### config.mk
export PLATFORM = ihp-sg13g2
export DESIGN_NAME = pi_digit_sequencer_flat
export DESIGN_NICKNAME = d
export VERILOG_FILES = /design/src/rtl/pi_digit_sequencer_if.sv /design/src/rtl/pi_digit_sequencer.sv /design/src/flat_wrapper.sv
export SDC_FILE = /design/constraint.sdc
export NUM_CORES = 1
export LEC_CHECK = 0
export ABC_AREA = 1
export BUFFER_PORTS_ARGS = -buffer_cell sg13g2_buf_2
export CORE_AREA = 18 18 109 112
export CTS_CLUSTER_SIZE = 8
export DETAILED_ROUTE_END_ITERATION = 16
export DIE_AREA = 0 0 127 130
export HOLD_SLACK_MARGIN = 0.02
export PLACE_DENSITY_LB_ADDON = 0.1
export SETUP_SLACK_MARGIN = 0.4
export SLEW_MARGIN = 10
export SYNTH_ARGS = -nofsm -noshare
export SYNTH_HDL_FRONTEND = slang
export SYNTH_SLANG_ARGS = --single-unit
### constraint.sdc
create_clock -name clk -period 1.28 [get_ports clk]
set_input_delay 0.064 -clock clk [delete_from_list [all_inputs] [get_ports clk]]
set_output_delay 0.064 -clock clk [all_outputs]
set_load 0.05 [all_outputs]
### src/rtl/pi_digit_sequencer_if.sv
// Signal bundle between the pi digit sequencer, its triplet ROM and the
// 7-segment display path. The sequencer sits on the slave side.
interface pi_digit_sequencer_if #(
    parameter int DWELL_W = 8
);
    logic               run;
    logic               step;
    logic [DWELL_W-1:0] dwell;
    logic [8:0]         rom_addr;
    logic [11:0]        dpd_digits;
    logic [3:0]         digit_out;
    logic               digit_valid;
    logic               blank;
    logic               wrapped;

    modport master (
        output run, step, dwell, dpd_digits,
        input  rom_addr, digit_out, digit_valid, blank, wrapped
    );

    modport slave (
        input  run, step, dwell, dpd_digits,
        output rom_addr, digit_out, digit_valid, blank, wrapped
    );
endinterface

### src/rtl/pi_digit_sequencer.sv
// Walks a BCD-triplet ROM of pi and presents one digit at a time to a
// 7-segment decoder, inserting the decimal point after the leading 3.
//
// state | meaning
// IDLE  | after reset, waiting for run or step
// FETCH | latch the ROM triplet for rom_addr, restart at its first digit
// SHOW  | display triplet[sel] for dwell+1 cycles
// DOT   | display the decimal point for dwell+1 cycles
// GAP   | one blank cycle, next-digit advance applied on exit
// PAUSE | blank, advance already applied, waiting for run or step
module pi_digit_sequencer #(
    parameter int LAST_ADDR = 466,
    parameter int DWELL_W   = 8
) (
    input  logic                clk,
    input  logic                reset,
    pi_digit_sequencer_if.slave bus
);
    typedef enum logic [2:0] {IDLE, FETCH, SHOW, DOT, GAP, PAUSE} state_t;

    localparam logic [8:0] LAST = 9'(LAST_ADDR);

    state_t             state_q, state_d;
    state_t             resume_q, resume_d;
    state_t             adv_state;
    logic [8:0]         addr_q, addr_d, adv_addr;
    logic [1:0]         sel_q, sel_d, adv_sel;
    logic               dot_q, dot_d, adv_dot, adv_wrap;
    logic [11:0]        trip_q, trip_d;
    logic [DWELL_W-1:0] cnt_q, cnt_d;
    logic [3:0]         digit_q, digit_d;
    logic               valid_q, valid_d;
    logic               wrap_q, wrap_d;
    logic               go;

    assign go = bus.run | bus.step;

    function automatic logic [3:0] pick(input logic [11:0] t, input logic [1:0] s);
        case (s)
            2'd0:    pick = t[11:8];
            2'd1:    pick = t[7:4];
            default: pick = t[3:0];
        endcase
    endfunction

    // Work out which digit follows the current one (used when leaving GAP).
    always_comb begin
        adv_state = FETCH;
        adv_addr  = addr_q;
        adv_sel   = sel_q;
        adv_dot   = dot_q;
        adv_wrap  = 1'b0;
        if (addr_q == 9'd0 && sel_q == 2'd0 && !dot_q) begin
            adv_state = DOT;
        end else if (sel_q < 2'd2) begin
            adv_state = SHOW;
            adv_sel   = sel_q + 2'd1;
        end else if (addr_q == LAST) begin
            adv_addr = 9'd0;
            adv_wrap = 1'b1;
            adv_dot  = 1'b0;
        end else begin
            adv_addr = addr_q + 9'd1;
        end
    end

    // Next-state and next-output logic; display registers load on SHOW/DOT entry.
    always_comb begin
        state_d  = state_q;
        resume_d = resume_q;
        addr_d   = addr_q;
        sel_d    = sel_q;
        dot_d    = dot_q;
        trip_d   = trip_q;
        cnt_d    = cnt_q;
        digit_d  = digit_q;
        wrap_d   = 1'b0;
        case (state_q)
            IDLE: begin
                if (go) state_d = FETCH;
            end
            FETCH: begin
                trip_d  = bus.dpd_digits;
                sel_d   = 2'd0;
                state_d = SHOW;
            end
            SHOW, DOT: begin
                if (cnt_q == '0) begin
                    state_d = GAP;
                    if (state_q == DOT) dot_d = 1'b1;
                end else begin
                    cnt_d = cnt_q - 1'b1;
                end
            end
            GAP: begin
                addr_d = adv_addr;
                sel_d  = adv_sel;
                dot_d  = adv_dot;
                wrap_d = adv_wrap;
                if (bus.run) begin
                    state_d = adv_state;
                end else begin
                    state_d  = PAUSE;
                    resume_d = adv_state;
                end
            end
            PAUSE: begin
                if (go) state_d = resume_q;
            end
            default: state_d = IDLE;
        endcase
        if ((state_d == SHOW || state_d == DOT) && state_d != state_q) begin
            cnt_d   = bus.dwell;
            digit_d = (state_d == SHOW) ? pick(trip_d, sel_d) : 4'hA;
        end
        valid_d = (state_d == SHOW) || (state_d == DOT);
    end

    // State and datapath registers with synchronous reset.
    always_ff @(posedge clk) begin
        if (reset) begin
            state_q  <= IDLE;
            resume_q <= FETCH;
            addr_q   <= 9'd0;
            sel_q    <= 2'd0;
            dot_q    <= 1'b0;
            trip_q   <= 12'd0;
            cnt_q    <= '0;
            digit_q  <= 4'd0;
            valid_q  <= 1'b0;
            wrap_q   <= 1'b0;
        end else begin
            state_q  <= state_d;
            resume_q <= resume_d;
            addr_q   <= addr_d;
            sel_q    <= sel_d;
            dot_q    <= dot_d;
            trip_q   <= trip_d;
            cnt_q    <= cnt_d;
            digit_q  <= digit_d;
            valid_q  <= valid_d;
            wrap_q   <= wrap_d;
        end
    end

    assign bus.rom_addr    = addr_q;
    assign bus.digit_out   = digit_q;
    assign bus.digit_valid = valid_q;
    assign bus.blank       = ~valid_q;
    assign bus.wrapped     = wrap_q;
endmodule
### src/flat_wrapper.sv
// flat-port wrapper written by rule: the top's interface ports become plain ports
module pi_digit_sequencer_flat 
#(
    parameter int LAST_ADDR = 466,
    parameter int DWELL_W   = 8
)
  (clk, reset, bus_run, bus_step, bus_dwell, bus_dpd_digits, bus_rom_addr, bus_digit_out, bus_digit_valid, bus_blank, bus_wrapped);
  pi_digit_sequencer_if #(.DWELL_W(DWELL_W)) bus_i ();
  input  logic clk;
  input  logic reset;
  input wire logic [$bits(bus_i.run)-1:0] bus_run;
  input wire logic [$bits(bus_i.step)-1:0] bus_step;
  input wire logic [$bits(bus_i.dwell)-1:0] bus_dwell;
  input wire logic [$bits(bus_i.dpd_digits)-1:0] bus_dpd_digits;
  output wire logic [$bits(bus_i.rom_addr)-1:0] bus_rom_addr;
  output wire logic [$bits(bus_i.digit_out)-1:0] bus_digit_out;
  output wire logic [$bits(bus_i.digit_valid)-1:0] bus_digit_valid;
  output wire logic [$bits(bus_i.blank)-1:0] bus_blank;
  output wire logic [$bits(bus_i.wrapped)-1:0] bus_wrapped;
  assign bus_i.run = bus_run;
  assign bus_i.step = bus_step;
  assign bus_i.dwell = bus_dwell;
  assign bus_i.dpd_digits = bus_dpd_digits;
  assign bus_rom_addr = bus_i.rom_addr;
  assign bus_digit_out = bus_i.digit_out;
  assign bus_digit_valid = bus_i.digit_valid;
  assign bus_blank = bus_i.blank;
  assign bus_wrapped = bus_i.wrapped;
  pi_digit_sequencer #(.LAST_ADDR(LAST_ADDR), .DWELL_W(DWELL_W)) u_core (.clk(clk), .reset(reset), .bus(bus_i));
endmodule
* After elaboration in Yosys (flattened, before gate mapping) *
Cells that the tools add are included.

storage, ports and cells
  register bits = 44
  input port bits = 24
  logic and storage cells = 78

operators by class
  add/sub/neg operators = 3
  $lt $le $gt $ge = 1
  equal/unequal tests = 16
  mux-type cells = 24
  bitwise logic cells = 6
  reduce and logical (&&, ||, !) cells = 18

operators by type and width
  operator                                                number
  two-way mux 8 bit                                       3
  two-way mux 3 bit                                       5
  case mux 3 bit (5 select lines)                         1
  equality test 3 x 2 -> 1 bit (second input constant)    4
  two-way mux 12 bit                                      1
  adder 9 x 1 -> 9 bit (second input constant)            1
  equality test 9 bit (second input constant)             1
  zero test 9 bit                                         1
  two-way mux 9 bit                                       1
  zero test 8 bit                                         1
  case mux 4 bit (2 select lines)                         1
  subtractor 8 x 1 -> 8 bit (second input constant)       1
  equality test 3 bit (second input constant)             2
  two-way mux 1 bit                                       6
  two-way mux 2 bit                                       3
  inequality test 2 x 1 -> 1 bit (second input constant)  3
  inequality test 2 bit (second input constant)           3
  AND reduction 6 bit                                     1
  NOT 1 bit                                               5
  zero test 2 bit                                         2
  two-way mux 4 bit                                       1
  case mux 2 bit (2 select lines)                         1
  AND reduction 2 bit                                     2
  nonzero test 2 bit                                      2
  14 further kinds                                        16

* Longest topological paths before layout *
Gate-level depths: netlist of the first run.

  depth in word-level cells = 11
  mapped depth = 10
  gate-level depth less buffers = 10

* Worst setup path before layout of the first run *
Ideal clock, no wire load.

  path type = flip-flop to flip-flop
  start point = reg u_core.state_q[1]
  end point = reg u_core.digit_q[0], in the netlist u_core.bus.digit_out[0]
  arrival time = 1.236 ns
  setup slack = -0.082 ns
  stages on the path, launching flop included = 9
  path buffers = 0
  clock period less this slack = 1.362 ns
  cells stage by stage = dfrbpq_1 > inv_1 > nand3_1 > nand2_1 > a21oi_1 > nand2_1 > nor3_1 > nand2_1 > a21oi_1

on the way
  longest elaborated chain between the ends = 6

RTL lines
  element                                                 line                                                  RTL
  from (decl)                                             pi_digit_sequencer.sv:23                              state_t state_q, state_d;
  from (signal assigned)                                  pi_digit_sequencer.sv:133                             state_q <= state_d;
  equality test 3 x 2 -> 1 bit                            pi_digit_sequencer.sv:78                              case (state_q)
  OR reduction 2 bit                                      pi_digit_sequencer.sv:78
  case mux 3 bit (5 select lines)                         pi_digit_sequencer.sv:78
  equality test 3 x 2 -> 1 bit, on equally long branches  pi_digit_sequencer.sv:112, pi_digit_sequencer.sv:114
  logical OR 1 bit                                        pi_digit_sequencer.sv:112                             if ((state_d == SHOW || state_d == DOT) && state_d != state_q) begin
  logical AND 1 bit                                       pi_digit_sequencer.sv:112
  to (signal assigned)                                    pi_digit_sequencer.sv:140                             digit_q <= digit_d;
  to (decl)                                               pi_digit_sequencer.sv:31                              logic [3:0] digit_q, digit_d;

Parallel ways exist; a longest one is shown, timed or not.
A chain may end at the register's enable or synchronous reset.

* Worst setup path after layout of the first run *
  start point = reg u_core.state_q[1]
  end point = reg u_core.addr_q[4], in the netlist u_core.bus.rom_addr[4]

on the way
  longest elaborated chain between the ends = 2

RTL lines
  element                               line                       RTL
  equality test 3 bit                   pi_digit_sequencer.sv:78
  AND reduction 3 bit (no source line)  n/a
  to (signal assigned)                  pi_digit_sequencer.sv:135  addr_q <= addr_d;
  to (decl)                             pi_digit_sequencer.sv:26   logic [8:0] addr_q, addr_d, adv_addr;

Every way passes these cells.

==> impl_metrics.json, run 1 <==
{
  "outcome": "finished clean",
  "ys_seq_area_frac": 0.5027,
  "drtAntennaViolNets": 0,
  "route.detailed.drc": 0,
  "n_fill_cell": 408,
  "clk-insertion-delay-late_ns": 0.23,
  "grt_pass1_wl_mm": 12.96,
  "worstPathArrival_ns": 1.30,
  "tightest_slew_ns": 0.2137,
  "hp-class": "in -> reg",
  "htreeDepth": 3,
  "skew_ns": 0.005759,
  "setup_viol": 0,
  "fp.dieH_um": 130,
  "start_kind": "flip-flop",
  "initial_core_util": 0.4974,
  "reg2reg_slack_ns": 0.09,
  "grt_overflow": 0,
  "cts_buffers": 9,
  "period_share": 0.9279,
  "synth_comb_area_leader": "simple AND/OR/NAND/NOR gates",
  "yosysUniqueCellTypes": 30,
  "synth-xor-area-share": 0.01418,
  "path_clk_slew_ns": 0.05,
  "leakage_nw": 173.2,
  "synth_flop_cell": "dfrbpq_1",
  "timing.rr.start": "u_core.state_q[1]$_SDFF_PP0_",
  "grt_max_degree": 9,
  "critPathKind": "reg -> reg",
  "syn2layout_area_growth_pct": 46.90,
  "finalNonFillerCells": 447,
  "maxCapViolations": 0,
  "die_width_um": 127,
  "cts_tree": "built",
  "relSlewSlack": 0.9148,
  "clockRootBuffer": "buf_4",
  "synth-compound-area-share": 0.1175,
  "finalHoldViolCount": 0,
  "worstPathMaxFanout": 5,
  "vdd_drop_max_v": 0.005733,
  "rr_endpoint": "u_core.bus.rom_addr[4]$_SDFFE_PP0P_",
  "wire_per_inst_um": 19.15,
  "taps": 0,
  "antenna_found_initial": 0,
  "first_global_vias": 2207,
  "power.density_nw_per_um2": 756.3,
  "synthSimpleGateAreaFrac": 0.3019,
  "io_buffers": 39,
  "gp_congestion": 0.4664,
  "min_period_ns": 1.188,
  "netlist_area_um2": 4093,
  "diodes": 0,
  "required_ns": 1.40,
  "dr.pass1.iters": 4,
  "hold-worst-slack_ns": 0.08580,
  "num_rows": 24,
  "drt_iter0_drc": 166,
  "dieArea_um2": 16510,
  "syn_inst": 284,
  "synthTopCellsByCount": "nor2_1 (47), dfrbpq_1 (42), nand2_1 (37)",
  "fin_nets": 467,
  "clockBufferDepth": 2,
  "synth_warnings": 1,
  "synth.area.top_cells": "dfrbpq_1 (50%), nor2_1 (8.3%), a21oi_1 (6.9%)",
  "avgSynthCellArea_um2": 14.41,
  "synthMuxAreaShare": 0.008865,
  "endpoint_kind": "flip-flop",
  "holdPathEnd": "u_core.resume_q[1]$_SDFFE_PP0P_",
  "r2r_cells": 9,
  "hold_start": "bus_run",
  "ioPinCount": 40,
  "yosysTopAreaCell": "dfrbpq_1",
  "core_um2": 8230,
  "wl_mm": 8.562,
  "rsz0062_at_grt": "yes",
  "grtUsageTotal": 0.06987,
  "tns_ns": 0,
  "num_vias": 2273,
  "placed_cells": 377,
  "slew_viol_final": 0,
  "hold_depth": 4,
  "layout-drive-gt1-share": 0.3535,
  "fmax_mhz": 842.0,
  "ys_ff_latch": 42,
  "fanout_violations": 0,
  "avgViaCountPerCell": 5.085,
  "dp_hpwl_mm": 5.647,
  "synth_top_area_frac": 0.5027,
  "yosysMostFrequentCell": "nor2_1",
  "clock_sinks": 42
}
==> critical path, cell delays in order (launching register included) <==
cell and delay (ns):
dfrbpq_2 0.22, nor3_2 0.16, buf_1 0.12, nand2_2 0.11, buf_8 0.11, inv_8 0.03, nand2_2 0.08, buf_1 0.11
nand2_2 0.09, nor3_1 0.06
==> cells in the final DEF (no fill, tap or decap), types with 2 or more instances in the layout <==
cell type / netlist / routed
nand2_1: 37 / 23
buf_16: 0 / 2
buf_1: 6 / 49
xor2_1: 2 / 2
mux2_1: 2 / 2
nor2_1: 47 / 32
nor2b_2: 1 / 4
inv_1: 27 / 25
xnor2_1: 2 / 2
nor2b_1: 5 / 2
dfrbpq_1: 42 / 27
nand2_2: 3 / 17
a21oi_2: 1 / 13
dfrbpq_2: 0 / 15
nor2_2: 2 / 17
nand2b_1: 7 / 7
nand3_1: 12 / 12
buf_8: 0 / 9
nor4_2: 1 / 3
and2_1: 5 / 5
o21ai_1: 19 / 19
nor3_2: 1 / 9
a21oi_1: 31 / 19
nor3_1: 17 / 9
buf_4: 0 / 10
buf_2: 1 / 48
dlygate4sd3_1: 0 / 5
nand4_1: 4 / 4
inv_2: 1 / 6
tiehi: 1 / 42
inv_4: 1 / 3
==> area by class of cell <==
cell class | instances | area (um^2) | share of cell area
multi-input cells | 205 | 2072 | 0.3446
flip-flops and latches | 42 | 2085 | 0.3467
tie cells | 42 | 304.8 | 0.05069
repair buffers | 114 | 1190 | 0.1979
clock buffers | 9 | 130.6 | 0.02173
inverters | 29 | 197.8 | 0.03289
clock inverters | 6 | 32.66 | 0.005432
==> through the flow <==
| step | cell area [um^2] | util | power (mW) | setup slack, ns |
|---|---|---|---|---|
| after global placement | 4977 | 0.6047 | 3.549 | 0.05715 |
| after CTS | 5654 | 0.6869 | 4.382 | 0.1018 |
| final | 6013 | 0.7306 | 4.548 | 0.09235 |
| after global routing | 6013 | 0.7306 | 4.800 | 0.01313 |
| after detailed placement | 4977 | 0.6047 | 3.561 | 0.06470 |
| after floorplan | 4523 | - | 3.163 | 0.07375 |
==> worst max-delay path by stage <==
stage / startpoint / cells past startpoint / slack (ns) / to
finish: u_core.state_q[1]$_SDFF_PP0_ / 9 / 0.09 / u_core.bus.rom_addr[4]$_SDFFE_PP0P_
global route: u_core.state_q[1]$_SDFF_PP0_ / 9 / 0.01 / u_core.bus.rom_addr[7]$_SDFFE_PP0P_
CTS: u_core.cnt_q[1]$_SDFFE_PP0P_ / 8 / 0.10 / u_core.bus.digit_out[0]$_SDFFE_PP0P_
detailed placement: u_core.sel_q[1]$_SDFF_PP0_ / 10 / 0.06 / u_core.bus.digit_out[1]$_SDFFE_PP0P_
global placement: u_core.state_q[0]$_SDFF_PP0_ / 10 / 0.06 / u_core.bus.digit_out[0]$_SDFFE_PP0P_
floorplan: u_core.cnt_q[0]$_SDFFE_PP0P_ / 9 / 0.07 / u_core.cnt_q[6]$_SDFFE_PP0P_
==> kinds of logic after synthesis <==
group / Yosys count
buffers and inverters: 36
AO/OA/AOI/OAI: 52
flip-flops: 42
multiplexers: 2
XOR/XNOR: 4
AND/OR/NAND/NOR: 147
other: 1
==> power by group <==
| part | total [mW] | switching [mW] | internal (mW) |
|---|---|---|---|
| Clock | 0.582 | 0.309 | 0.272 |
| Sequential | 2.24 | 0.102 | 2.14 |
| Combinational | 1.73 | 0.921 | 0.806 |
| Total | 4.55 | 1.33 | 3.22 |
==> registers in the layout (all words and copies together), names as in the netlist <==
register              flops
u_core.cnt_q              8
u_core.dot_q              1
u_core.state_q            3
u_core.resume_q           2
u_core.sel_q              2
u_core.bus.wrapped        1
u_core.trip_q            12
u_core.bus.digit_out      4
u_core.bus.rom_addr       9
==> layer usage <==
layer	track usage	wire, um
Metal5	0	0
Metal4	0	232
Metal3	0.09956	3228
Metal2	0.1895	5101
==> what timing repair did <==
action                                  4_1_cts  5_1_grt
hold endpoints to repair                      5        1
endpoints found under the setup margin       40       42
pin swaps                                    23       24
hold buffers                                  4        1
gates cloned                                  0        0
setup buffers                                33       17
resized for setup                            42       36
Note: power is estimated with default switching activity, not from simulation.
==> run 2: changes to the inputs <==
--- a/config.mk
+++ b/config.mk
@@ -9,6 +9,6 @@
 export BUFFER_PORTS_ARGS = -buffer_cell sg13g2_buf_2
-export CORE_AREA = 18 18 109 112
+export CORE_AREA = 20 20 111 114
 export CTS_CLUSTER_SIZE = 8
 export DETAILED_ROUTE_END_ITERATION = 16
-export DIE_AREA = 0 0 127 130
+export DIE_AREA = 0 0 131 134
 export HOLD_SLACK_MARGIN = 0.02
@@ -16,2 +16,3 @@
 export SETUP_SLACK_MARGIN = 0.4
+export SKIP_CTS_REPAIR_TIMING = 1
 export SLEW_MARGIN = 10
==> constraint.sdc (replaced) <==
create_clock -name clk -period 1.28 [get_ports clk]
set_input_delay 0.256 -clock clk [delete_from_list [all_inputs] [get_ports clk]]
set_output_delay 0.256 -clock clk [all_outputs]
set_load 0.05 [all_outputs]
==> run 2 against run 1 <==
Net effect: sequential share of layout area grew 0.68 points; flip-flop and latch count unchanged; utilization shrank 1.6 points; critical path depth increased by 2; die area is 6.3% higher; critical path type unchanged; critical endpoint is now u_core.cnt_q[6]$_SDFFE_PP0P_; largest cell class unchanged; largest power group unchanged.
==> impl_metrics.json, run 2 (synthesis gave the netlist of run 1 again) <==
{
  "outcome": "finished clean",
  "leakage_nw": 186.5,
  "diodes": 0,
  "power.density_nw_per_um2": 773.6,
  "cts_tree": "built",
  "power_mw": 4.551,
  "grt_pass1_wl_mm": 11.78,
  "fanout_violations": 0,
  "core_um2": 8230,
  "required_ns": 1.40,
  "tightest_slew_ns": 0.2086,
  "syn2layout_area_growth_pct": 43.71,
  "initial_core_util": 0.4974,
  "gp_congestion": 0.4848,
  "route.detailed.drc": 0,
  "endpoint_kind": "flip-flop",
  "cpPeakStageDelay_ns": 0.22,
  "finalHoldViolCount": 0,
  "place_area_um2": 4975,
  "die_width_um": 131,
  "drtAntennaViolNets": 0,
  "dieArea_um2": 17550,
  "hp-class": "in -> reg",
  "first_global_vias": 2024,
  "fin_nets": 452,
  "worstPathMaxFanout": 6,
  "slew_viol_final": 0,
  "min_period_ns": 1.252,
  "clockBufferDepth": 2,
  "design_area_um2": 5882,
  "drt_iter0_drc": 121,
  "worstPathArrival_ns": 1.37,
  "antenna_found_initial": 0,
  "wl_mm": 8.103,
  "htreeDepth": 3,
  "fp.dieH_um": 134,
  "dp_hpwl_mm": 5.742,
  "largest_register": "u_core.trip_q",
  "grtUsageTotal": 0.05982,
  "rsz0062_at_grt": "yes",
  "fmax_mhz": 798.5,
  "vdd_drop_max_v": 0.007628,
  "grt_overflow": 0,
  "r2r_cells": 11,
  "dr.pass1.iters": 4,
  "critPathKind": "reg -> reg",
  "placed_cells": 381,
  "avgViaCountPerCell": 5.146,
  "grt_max_degree": 9,
  "skew_ns": 0.005423,
  "cts_buffers": 9,
  "wire_per_inst_um": 18.76,
  "start_kind": "flip-flop",
  "setup_viol": 0,
  "worst_path_max_delay_cell": "dfrbpq_2",
  "maxCapViolations": 0,
  "num_vias": 2223,
  "path_clk_slew_ns": 0.05,
  "hold_depth": 3,
  "clk-insertion-delay-late_ns": 0.23,
  "crit_chain": "nor3_2 > buf_2 > buf_1 > a21oi_2 > nand2_2 > buf_1 > buf_2 > buf_2 > a21oi_2 > buf_1 > a21oi_2",
  "ioPinCount": 40,
  "num_rows": 24,
  "finalNonFillerCells": 432,
  "clock_sinks": 42,
  "relSlewSlack": 0.9168,
  "period_share": 0.9784,
  "layout-drive-gt1-share": 0.3403,
  "io_buffers": 39,
  "taps": 0,
  "hold-worst-slack_ns": 0.1871,
  "largest_reg_flops": 12,
  "clockRootBuffer": "buf_4",
  "layout_common_cells": "buf_2 (42), tiehi (42), nor2_1 (37), buf_1 (32), dfrbpq_1 (30)"
}
-- run 2: report_power, final --
part | total, mW | internal, mW | switching, mW
registers | 2.24 | 2.13 | 0.107
clock network | 0.588 | 0.273 | 0.315
logic | 1.72 | 0.827 | 0.895
total | 4.55 | 3.23 | 1.32
-- run 2: layout make-up --
class / instances / area [um^2]
clock buffer: 9 / 130.6
clock inverter: 6 / 32.66
fill: 401 / 2348
inverter: 29 / 179.6
multi-input combinational: 205 / 2007
sequential: 42 / 2079
tie: 42 / 304.8
timing repair buffer: 99 / 1149
-- run 2: per-stage QoR --
stage | worst slack [ns] | TNS, ns | utilization
3_3_place_gp | 0.04698 | 0 | 0.6045
5_1_grt | -0.03687 | -0.05837 | 0.7147
2_1_floorplan | 0.07375 | 0 | -
3_5_place_dp | 0.04140 | 0 | 0.6045
6_report | 0.02762 | 0 | 0.7147
4_1_cts | 0.04010 | 0 | 0.6243
-- run 2: layer usage --
metal	GRT usage	wire length (um)	up-vias
Metal1	-	-	1217
Metal2	0.1579	4541	969
Metal3	0.09087	3380	37
Metal4	0	181	0
Metal5	0	0	-
-- run 2: final timing paths --
| path | from | end | slack (ns) |
|---|---|---|---|
| max reg2reg | u_core.state_q[2]$_SDFF_PP0_ | u_core.cnt_q[6]$_SDFFE_PP0P_ | 0.03 |
| min reg2reg | u_core.bus.rom_addr[2]$_SDFFE_PP0P_ | u_core.bus.rom_addr[2]$_SDFFE_PP0P_ | 0.30 |
| max | u_core.state_q[2]$_SDFF_PP0_ | u_core.cnt_q[6]$_SDFFE_PP0P_ | 0.03 |
| min | bus_dpd_digits[0] | u_core.trip_q[0]$_SDFF_PP0_ | 0.19 |
-- run 2: critical path, delay by kind of cell (launching register included) --
family / cells / cell delay [ns]
compound gates: 3 / 0.19
buf+inv: 6 / 0.55
flops: 1 / 0.22
simple gates: 2 / 0.19
==> run 3: changes to the inputs <==
- CORE_AREA: 20 20 111 114 -> 20 20 142 145
- DIE_AREA: 0 0 131 134 -> 0 0 162 165
==> run 3 against run 2 <==
Net effect: sequential share of layout area down 1.9 points; power up 6.7%; critical path depth down 1; setup slack better by 0.052 ns; highest routed layer unchanged; non-clock buffer count up 8.
==> impl_metrics.json, run 3 (synthesis gave the netlist of run 1 again) <==
{
  "cts_tree": "built",
  "tightest_slew_ns": 0.2483,
  "wl_metal4_um": 113,
  "outcome": "finished clean",
  "setup_viol": 0,
  "wl_mm": 9.149,
  "grt_overflow": 0,
  "wire_per_inst_um": 20.79,
  "worstPathMaxFanout": 7,
  "endpoint_kind": "flip-flop",
  "metal3_usage": 0.07439,
  "largest_reg_flops": 12,
  "htreeDepth": 3,
  "fin_nets": 460,
  "finalNonFillerCells": 440,
  "period_share": 0.9375,
  "relSlewSlack": 0.9010,
  "grtUsagemetal4": 0,
  "rsz0062_at_grt": "yes",
  "avgViaCountPerCell": 5.023,
  "dr_wl_metal3_mm": 3.995,
  "pre_cts_ws_ns": 0.02731,
  "placed_cells": 384,
  "drtAntennaViolNets": 0,
  "required_ns": 1.40,
  "initial_core_util": 0.2787,
  "use_metal2": 0.1130,
  "leakage_nw": 559.2,
  "largest_register": "u_core.trip_q",
  "busiest_layer": "Metal2",
  "clock_sinks": 42,
  "core_um2": 14690,
  "taps": 0,
  "wirelength_metal2_mm": 5.040,
  "final_common_cell": "buf_1",
  "antenna_found_initial": 0,
  "min_period_ns": 1.200,
  "n_fill_cell": 957,
  "dr.pass1.iters": 4,
  "io_buffers": 39,
  "start_kind": "flip-flop",
  "fp.dieH_um": 165,
  "clk-insertion-delay-late_ns": 0.24,
  "num_rows": 32,
  "first_global_vias": 2164,
  "multi_input_area_um2": 2067,
  "die_width_um": 162,
  "vdd_drop_max_v": 0.01366,
  "layout_common_cells": "buf_1 (46), tiehi (42), nor2_1 (32), buf_2 (31)",
  "clockBufferDepth": 2,
  "dp_hpwl_mm": 6.738,
  "skew_ns": 0.007512,
  "ioPinCount": 40,
  "syn2layout_area_growth_pct": 52.57,
  "path_clk_slew_ns": 0.05,
  "grt_max_degree": 9,
  "route.detailed.drc": 0,
  "gp_congestion": 0.4890,
  "worst_slack_ns": 0.07997,
  "fmax_mhz": 833.3,
  "hp-class": "in -> reg",
  "final_core_util": 0.4251,
  "diodes": 0,
  "maxCapViolations": 0,
  "power.density_nw_per_um2": 777.2,
  "dieArea_um2": 26730,
  "finalHoldViolCount": 0,
  "slew_viol_final": 0,
  "layout-drive-gt1-share": 0.3614,
  "grtUsageTotal": 0.04563,
  "grt_pass1_wl_mm": 13.26,
  "fanout_violations": 0,
  "worstPathArrival_ns": 1.32,
  "clockRootBuffer": "buf_4",
  "cts_buffers": 9,
  "critPathKind": "reg -> reg",
  "num_vias": 2210,
  "register_area_um2": 2087,
  "drt_iter0_drc": 61
}
-- run 3: cell count changes in the layout (fill, tap and decap cells not counted), sizes merged --
| cell | change |
|---|---|
| buf | +8 |
-- run 3: worst max-delay path: stages (launching register included) --
cell and delay, ns:
dfrbpq_2 0.20, nor2_2 0.08, nand4_1 0.15, nor4_2 0.20, nor2b_2 0.07, nor2_2 0.08, buf_8 0.11, buf_8 0.07
nor2_2 0.03, a21oi_2 0.06, nor2_1 0.03
-- run 3: metrics by stage --
stage          hold slack, ns  TNS [ns]  area [um^2]  total power, mW
2_1_floorplan          0.2726         0         4523            3.163
3_3_place_gp           0.2898         0         5073            3.695
3_5_place_dp           0.2868         0         5073            3.693
4_1_cts                0.1693         0         5236            4.311
5_1_grt                0.1573  -0.06744         6245            5.139
6_report               0.1812         0         6245            4.854
-- run 3: final cells by class --
cell class	count	share of cell area
Sequential cell	42	0.3341
Multi-Input combinational cell	205	0.3309
Timing Repair Buffer	107	0.2292
Tie cell	42	0.04881
Inverter	29	0.03080
Clock buffer	9	0.02092
Clock inverter	6	0.005230
-- run 3: path summary, 6_finish.rpt --
kind,start,endpoint,slack (ns),depth (start not counted)
setup / recovery,u_core.cnt_q[1]$_SDFFE_PP0P_,u_core.cnt_q[3]$_SDFFE_PP0P_,0.08,10
hold / removal,bus_dpd_digits[0],u_core.trip_q[0]$_SDFF_PP0_,0.18,3
setup reg to reg,u_core.cnt_q[1]$_SDFFE_PP0P_,u_core.cnt_q[3]$_SDFFE_PP0P_,0.08,10
hold reg to reg,u_core.dot_q$_SDFFE_PP0P_,u_core.dot_q$_SDFFE_PP0P_,0.30,2
-- run 3: metal layers --
layer	vias up	part of all wire
Metal5	-	0
Metal4	0	0.012
Metal3	28	0.44
Metal2	955	0.55
Metal1	1227	-
-- run 3: power by group --
part / internal, mW / total [mW] / switching, mW
clock network: 0.273 / 0.599 / 0.326
registers: 2.15 / 2.26 / 0.113
logic: 1.02 / 1.99 / 0.968
total: 3.45 / 4.85 / 1.41
